[src/rtl/or_arb_pkg.sv]
// Shared types and defaults for the OR-cell arbiter family.
package or_arb_pkg;

  // Operation phases of a shared-cell arbiter.
  typedef enum logic [1:0] {
    IDLE   = 2'd0,
    SETTLE = 2'd1,
    DONE   = 2'd2
  } arb_state_e;

  localparam int DEF_N_REQ      = 4;
  localparam int DEF_SETTLE_CYC = 2;

  // Width of a counter that must be able to hold the value settle_cyc.
  function automatic int settle_width(input int settle_cyc);
    return (settle_cyc < 1) ? 1 : $clog2(settle_cyc + 1);
  endfunction

  localparam int SETTLE_W = settle_width(DEF_SETTLE_CYC);

endpackage

[src/rtl/rr_pick.sv]
// Combinational round-robin picker: first set request at or above ptr, wrapping.
module rr_pick #(
  parameter int N     = 4,
  parameter int IDX_W = (N > 1) ? $clog2(N) : 1
) (
  input  logic [N-1:0]     req_i,
  input  logic [IDX_W-1:0] ptr_i,
  output logic [N-1:0]     gnt_o,
  output logic [IDX_W-1:0] idx_o,
  output logic             valid_o
);

  logic             found;
  logic [IDX_W-1:0] k;

  // Walk the requesters starting at ptr and keep the first one that is asking.
  always_comb begin
    gnt_o   = '0;
    idx_o   = '0;
    valid_o = 1'b0;
    found   = 1'b0;
    k       = '0;
    for (int i = 0; i < N; i++) begin
      k = IDX_W'((int'(ptr_i) + i) % N);
      if (!found && req_i[k]) begin
        found    = 1'b1;
        valid_o  = 1'b1;
        gnt_o[k] = 1'b1;
        idx_o    = k;
      end
    end
  end

endmodule

[src/rtl/or_cell_arbiter.sv]
// Shares one 2-input OR cell between N_REQ requesters with round-robin grant,
// holds operands for SETTLE_CYC cycles, samples out1 and golden-checks it.
module or_cell_arbiter
  import or_arb_pkg::*;
#(
  parameter int N_REQ      = DEF_N_REQ,
  parameter int SETTLE_CYC = DEF_SETTLE_CYC
) (
  input  logic             clk,
  input  logic             rst_n,
  input  logic [N_REQ-1:0] req_i,
  input  logic [N_REQ-1:0] a_i,
  input  logic [N_REQ-1:0] b_i,
  output logic [N_REQ-1:0] gnt_o,
  output logic [N_REQ-1:0] done_o,
  output logic             res_o,
  output logic             busy_o,
  output logic             err_o,
  output logic             cell_in1_o,
  output logic             cell_in2_o,
  input  logic             cell_out1_i
);

  localparam int IDX_W = $clog2(N_REQ);
  localparam int CNT_W = settle_width(SETTLE_CYC);
  localparam logic [CNT_W-1:0] CNT_LAST = CNT_W'(SETTLE_CYC - 1);
  localparam logic [IDX_W-1:0] IDX_LAST = IDX_W'(N_REQ - 1);

  arb_state_e       state_q, state_d;
  logic [IDX_W-1:0] ptr_q, ptr_d;
  logic [IDX_W-1:0] idx_q, idx_d;
  logic [N_REQ-1:0] gnt_q, gnt_d;
  logic [N_REQ-1:0] done_q, done_d;
  logic [CNT_W-1:0] cnt_q, cnt_d;
  logic             in1_q, in1_d;
  logic             in2_q, in2_d;
  logic             res_q, res_d;
  logic             err_q, err_d;

  logic [N_REQ-1:0] pick_gnt;
  logic [IDX_W-1:0] pick_idx;
  logic             pick_valid;

  rr_pick #(
    .N     (N_REQ),
    .IDX_W (IDX_W)
  ) u_rr_pick (
    .req_i   (req_i),
    .ptr_i   (ptr_q),
    .gnt_o   (pick_gnt),
    .idx_o   (pick_idx),
    .valid_o (pick_valid)
  );

  // Next-state and datapath: grant in IDLE, count in SETTLE, report and rotate in DONE.
  always_comb begin
    state_d = state_q;
    ptr_d   = ptr_q;
    idx_d   = idx_q;
    gnt_d   = gnt_q;
    done_d  = '0;
    cnt_d   = cnt_q;
    in1_d   = in1_q;
    in2_d   = in2_q;
    res_d   = res_q;
    err_d   = err_q;
    case (state_q)
      IDLE: begin
        if (pick_valid) begin
          state_d = SETTLE;
          gnt_d   = pick_gnt;
          idx_d   = pick_idx;
          in1_d   = a_i[pick_idx];
          in2_d   = b_i[pick_idx];
          cnt_d   = '0;
        end else begin
          gnt_d = '0;
          in1_d = 1'b0;
          in2_d = 1'b0;
        end
      end
      SETTLE: begin
        cnt_d = cnt_q + CNT_W'(1);
        if (cnt_q == CNT_LAST) begin
          res_d   = cell_out1_i;
          done_d  = gnt_q;
          state_d = DONE;
        end
      end
      DONE: begin
        err_d   = err_q | (res_q != (in1_q | in2_q));
        ptr_d   = (idx_q == IDX_LAST) ? '0 : idx_q + IDX_W'(1);
        gnt_d   = '0;
        in1_d   = 1'b0;
        in2_d   = 1'b0;
        state_d = IDLE;
      end
      default: begin
        state_d = IDLE;
        gnt_d   = '0;
        in1_d   = 1'b0;
        in2_d   = 1'b0;
      end
    endcase
  end

  // State and datapath registers; reset aborts any operation in flight.
  always_ff @(posedge clk or negedge rst_n) begin
    if (!rst_n) begin
      state_q <= IDLE;
      ptr_q   <= '0;
      idx_q   <= '0;
      gnt_q   <= '0;
      done_q  <= '0;
      cnt_q   <= '0;
      in1_q   <= 1'b0;
      in2_q   <= 1'b0;
      res_q   <= 1'b0;
      err_q   <= 1'b0;
    end else begin
      state_q <= state_d;
      ptr_q   <= ptr_d;
      idx_q   <= idx_d;
      gnt_q   <= gnt_d;
      done_q  <= done_d;
      cnt_q   <= cnt_d;
      in1_q   <= in1_d;
      in2_q   <= in2_d;
      res_q   <= res_d;
      err_q   <= err_d;
    end
  end

  assign gnt_o      = gnt_q;
  assign done_o     = done_q;
  assign res_o      = res_q;
  assign err_o      = err_q;
  assign busy_o     = (state_q != IDLE);
  assign cell_in1_o = in1_q;
  assign cell_in2_o = in2_q;

endmodule

[config.mk]
export PLATFORM = asap7
export DESIGN_NAME = or_cell_arbiter
export DESIGN_NICKNAME = d
export VERILOG_FILES = /design/src/rtl/or_arb_pkg.sv /design/src/rtl/rr_pick.sv /design/src/rtl/or_cell_arbiter.sv
export SDC_FILE = /design/constraint.sdc
export NUM_CORES = 1
export LEC_CHECK = 0
export ABC_AREA = 0
export ABC_CLOCK_PERIOD_IN_PS = 260
export BUFFER_PORTS_ARGS = -buffer_cell BUFx2_ASAP7_75t_R
export CAP_MARGIN = 0
export CORE_MARGIN = 1.2
export CORE_UTILIZATION = 55
export CORNER = BC
export DETAILED_ROUTE_END_ITERATION = 10
export PLACE_DENSITY = 0.81
export SLEW_MARGIN = 30
export SYNTH_ARGS = -nofsm -noshare
export SYNTH_HDL_FRONTEND = slang
export SYNTH_HIERARCHICAL = 1
export SYNTH_MINIMUM_KEEP_SIZE = 0
export SYNTH_SLANG_ARGS = --single-unit
[constraint.sdc]
# times in ps, capacitances in fF
create_clock -name clk -period 260 [get_ports clk]
set_input_delay 13 -clock clk [delete_from_list [all_inputs] [get_ports clk]]
set_output_delay 13 -clock clk [all_outputs]
set_load 10 [all_outputs]
After elaboration in Yosys (flattened, before gate mapping):

Index checks and enable logic that the tools add are counted.

* input port bits: 15
* output and inout port bits: 13
* bits in registers: 20
* logic and storage cells: 99

* $lt $le $gt $ge: 9
* add/sub/neg operators: 5
* equality and inequality tests: 7
* multiplexer cells: 46
* reductions and logical operators: 17
* bitwise logic cells: 5

Operators by type and width (count)
* 4-bit 2-to-1 mux: 7
* 1-bit 2-to-1 mux: 16
* 2-bit 2-to-1 mux: 8
* 2-bit by 3-bit less-than comparator with 1-bit output, second input constant: 5
* 1-bit binary-select mux with 2-bit select: 6
* 4-bit OR: 3
* 1-bit demux with 2-bit select: 4
* 2-bit by 1-bit >= comparator with 1-bit output, second input constant: 4
* 2-bit case mux with 2 select lines: 2
* 4-bit case mux with 2 select lines: 1
* 2-bit AND reduction: 4
* 1-bit logical AND: 7
* 2-bit by 1-bit adder with 2-bit output, second input constant: 3
* 2-bit adder, second input constant: 2
* 2-bit by 1-bit equality test with 1-bit output, second input constant: 2
* 2-bit equality test, second input constant: 2
* 2-bit inequality test, second input constant: 2
* 1-bit case mux with 2 select lines: 2
* 2-bit nonzero test: 2
* 1-bit logical NOT: 3
* 2-bit logical NOT: 1
* 1-bit OR: 2
* 1-bit inequality test: 1

Longest topological paths before layout:

* word-level depth: 16
* gate-level depth with buffers: 10

Hierarchy:

The synthesis kept the hierarchy.

Modules (own cells, without submodules)
* or_cell_arbiter: area each 13.880 µm², instances 1, cells each 94
* rr_pick: area each 3.645 µm², instances 1, cells each 33

Worst setup path after synthesis:

Ideal clock, no wire load.

* path kind: reg-to-reg
* start: register ptr_q[1]
* end: register in2_q (netlist: cell_in2_o)
* period minus slack after synthesis: 198.7 ps
* data arrival time: 183.7 ps
* library setup time: 15.0 ps
* buffers on the path: 1
* cell stages (with the launch flop): 11
* path slack: 61.3 ps
* path through: DFFASRHQNx1 INVx1 BUFx12f INVx8 NAND2x2 AO21x1 OA211x2 INVx1 AO21x1 AND3x1 AO221x1

* word-level cells in the longest chain between the ends: 16
* elaborated cells on any way between the ends: 29
* those cells by class: add/sub (3); mux (20); reduce/logical (6)

RTL lines
* start: declaration: line or_cell_arbiter.sv:30 `logic [IDX_W-1:0] ptr_q, ptr_d;`
* start signal: assignment: line or_cell_arbiter.sv:122 `ptr_q <= ptr_d;`
* branches (longest 11 deep; another with 2-bit by 1-bit adder with 2-bit output)
* 2-bit 2-to-1 mux (*): line rr_pick.sv:25 `if (!found && req_i[k]) begin`
* via pick_idx[0]: line or_cell_arbiter.sv:41 `logic [IDX_W-1:0] pick_idx;`
* 1-bit binary-select mux with 2-bit select (*): line or_cell_arbiter.sv:74 `in2_d = b_i[pick_idx];`
* 1-bit 2-to-1 mux (not written as such) (*): line or_cell_arbiter.sv:74
* 1-bit 2-to-1 mux (*): line or_cell_arbiter.sv:69 `if (pick_valid) begin`
* 1-bit case mux with 2 select lines (*): line or_cell_arbiter.sv:67 `case (state_q)`
* end signal: assignment: line or_cell_arbiter.sv:128 `in2_q <= in2_d;`
* end: declaration: line or_cell_arbiter.sv:36 `logic in2_q, in2_d;`

Mark *: on every way through the listed nets, which the timed path passes. The select of a mux whose other input is x is not followed.
A chain may end at the register's enable or synchronous reset.

Worst setup path in the final report:

Ends and elaborated chain as after synthesis.

==> results.py <==
metrics = {
    "status": {
        "run_status": "completed",
    },
    "sta": {
        "worst_pin_slew_ps": 91.2,
        "finClkSkew_ps": 2.24,
        "drv_slew": 0,
        "max-slew-margin-rel": 0.715,
        "report.final.hold_viol_count": 0,
        "achievable-frequency_mhz": 4440,
        "layout_worst_path_cycle_share": 0.866,
        "period_needed_ps": 225,
        "rsz0062_at_grt": "false",
        "setup_total_negative_slack_ps": 0,
        "worst_hold_slack_ps": 4.20,
        "setup_viol": 0,
    },
    "flow_run": {
        "maxCapViolCount": 0,
    },
    "die": {
        "count_of_pins_on_the_block_boundary": 28,
        "die_h_um": 8.04,
        "coreArea_sq_um": 30.0,
        "floorplan.initialDensity": 0.583,
        "die_area_sq_um": 64.7,
        "rows": 20,
        "die_width_um": 8.04,
    },
    "critical_path": {
        "cp_cell_sequence": "INVx1 > INVx8 > NAND2x2 > AO21x1 > OA211x2 > INVx1 > AO21x1 > AND3x1 > AO221x1",
        "r2r.worst_path.cells": 9,
        "arrival_ps": 248,
        "worstReg2RegEnd": "cell_in2_o",
        "path_max_fanout": 10,
        "critical_path.top_delay_family": "compound AO/OA/AOI/OAI gates",
        "critPathSlowestCell": "DFFASRHQNx1",
        "critical_path.endpoint_type": "flip-flop",
        "cp.required_ps": 283,
        "critical_path_buf_inv_count": 3,
        "rr_startpoint": "ptr_q[1]",
        "setup.worst_path.start_class": "flip-flop",
        "r2r_setup_slk_ps": 35,
        "largest_stage_delay_on_the_critical_path_ps": 42,
        "setup.worst_path.class": "reg2reg",
    },
    "cells_and_area": {
        "multi_input_area_sq_um": 7.51,
        "most-common-layout-cells": "BUFx2 (33), INVx1 (22), DFFASRHQNx1 (20), TIEHIx1 (20), AO21x1 (17)",
        "layout.cells.most_common": "BUFx2",
        "design_area_sq_um": 20.8,
        "final.fill_count": 181,
        "final_non_filler_cell_total": 212,
        "layout-area-overhead-vs-synth_pct": 18.6,
        "register_area_sq_um": 7.58,
        "post_route_cells_drive_above_1_share": 0.349,
        "finish.net_count": 189,
        "final_antenna_diode_count": 0,
    },
    "yosys": {
        "syn_inst": 127,
        "synth_xor_area_frac": 0.0183,
        "synthDominantCellAreaShare": 0.433,
        "synth.yosys.warnings": 33,
        "ys_seq_elements": 20,
        "synth_comb_area_leader": "compound AO/OA/AOI/OAI gates",
        "ys_dominant_reg_cell": "DFFASRHQNx1",
        "synth_cell_type_count": 31,
        "synth_area_sq_um": 17.5,
        "yosys.area_share.simple": 0.168,
        "synth_sequential_area_ratio": 0.433,
        "async_flop_share": 1.00,
        "avgSynthCellArea_sq_um": 0.138,
        "synth-compound-area-share": 0.242,
        "synth_fa_ha_area_frac": 0,
        "synthTopCellsByArea": "DFFASRHQNx1 (43%), AO21x1 (8.5%), INVx1 (5.5%)",
        "post-synth-top-area-cell": "DFFASRHQNx1",
    },
    "place": {
        "placedCellCount": 206,
        "finalWeightedCongestion": 0.503,
        "port-buffer-count": 27,
        "postPlaceCellArea_sq_um": 20.4,
        "place_hpwl_um": 254,
    },
    "power": {
        "p_leak_nw": 9.33,
        "vdd_ir_max_uv": 13500,
        "power.density_cell_area_nw_per_um2": 32900,
        "power_w": 0.000684,
    },
    "global_route": {
        "wire_length_of_the_first_global_routing_pass_um": 546,
        "first_global_vias": 1236,
        "global_route_total_usage_across_every_layer": 0.0636,
        "grt_remaining_overflow": 0,
        "grt_max_degree": 21,
    },
    "clock_tree": {
        "clock_latency_ps": 33,
        "clock_sinks": 20,
        "cts_tree": "built",
        "ctsLongestPathBuffers": 2,
        "cts_buffers": 3,
        "worst_setup_hold_path_clk_slew_ps": 23,
        "cts_setup_buffers": 0,
        "ctsRootBufferMaster": "BUFx2",
        "htreeDepth": 1,
    },
    "routing": {
        "route.detailed.drc": 0,
        "m3WireLength_um": 162,
        "drt_first_pass_iters": 2,
        "vias_post_dr": 1278,
        "drt-vias-per-instance": 6.03,
        "drt-initial-drc-count": 31,
        "routed_wl_m4_um": 26,
        "detailed_route_wire_length_per_cell_um": 1.47,
        "route.antenna.remaining_nets": 0,
        "m2_wire_length_um": 93,
        "drt_total_wl_um": 311,
    },
    "min_path": {
        "min-delay-start": "cell_out1_i",
        "timing.hold.worst_endpoint": "res_o",
        "hold_depth": 3,
        "min-delay-path-class": "in2reg",
    },
}
-- worst reg2reg max path, stage by stage, from the launching register on --
cell	delay [ps]
DFFASRHQNx1	42
INVx1	37
INVx8	17
NAND2x2	8
AO21x1	15
OA211x2	32
INVx1	15
AO21x1	16
AND3x1	17
AO221x1	15
-- sequential cells by signal, summed over array words and instances (netlist names) --
register	count
cell_in2_o	1
cell_in1_o	1
ptr_q	2
idx_q	2
done_o	4
cnt_q	2
gnt_o	4
state_q	2
err_o	1
res_o	1
-- through the flow --
stage,worst slack [ps],util
global placement,44.3,0.678
finish,34.8,0.692
global route,28.6,0.692
CTS,37.1,0.692
floorplan,61.3,-
detailed placement,38.6,0.678
-- synth_stat cells (2+ instances only) --
| library cell | instances |
|---|---|
| INVx1 | 22 |
| DFFASRHQNx1 | 20 |
| AO21x1 | 17 |
| AND2x2 | 10 |
| NOR2x1 | 8 |
| OA21x2 | 5 |
| AO32x1 | 4 |
| NAND2x1 | 4 |
| AND3x1 | 3 |
| BUFx6f | 3 |
| OA211x2 | 3 |
| OAI21x1 | 3 |
| OR3x1 | 3 |
| AO221x1 | 2 |
| BUFx12f | 2 |
| BUFx3 | 2 |
| OR4x1 | 2 |
-- how the worst max path moves through the flow --
stage                        start         end  slack [ps]  cells past startpoint
final                     ptr_q[1]  cell_in2_o          35                      9
after global routing      ptr_q[1]  cell_in2_o          29                      9
after CTS                 ptr_q[1]  cell_in2_o          37                      9
after detailed placement  ptr_q[1]  cell_in2_o          39                      9
after global placement    ptr_q[1]  cell_in2_o          44                      9
after floorplan           ptr_q[1]  cell_in2_o          61                     10
-- per-layer routing --
metal,part of all wire,GRT usage
M3,0.52,0.136
M7,0,0
M4,0.084,0.0180
M6,0,0
M5,0.087,0.0419
M2,0.30,0.115
-- cells by family (layout without fill, tap and decap cells) --
group / count (synthesis) / count (layout)
buf+inv: 32 / 58
compound gates: 40 / 40
other cells: 1 / 20
simple gates: 32 / 32
flops: 20 / 20
xor+xnor: 2 / 2
-- final cells by class --
type,instances,area share
flip-flops and latches,20,0.365
multi-input cells,74,0.361
repair buffers,30,0.105
inverters,25,0.0603
well taps,40,0.0561
tie cells,20,0.0421
clock buffers,3,0.0105
-- report_power, final --
group	internal [W]	leakage, nW	switching [W]
sequential	0.000167	2.21	0.0000470
clock	0.0000158	0.130	0.0000326
combinational	0.000177	6.99	0.000245
-- what timing repair did --
action | in CTS | in global routing
hold endpoints to repair | 21 | 0
gates resized for setup | 0 | 0
hold buffers | 3 | 0
Note: power is estimated with default switching activity, not from simulation.
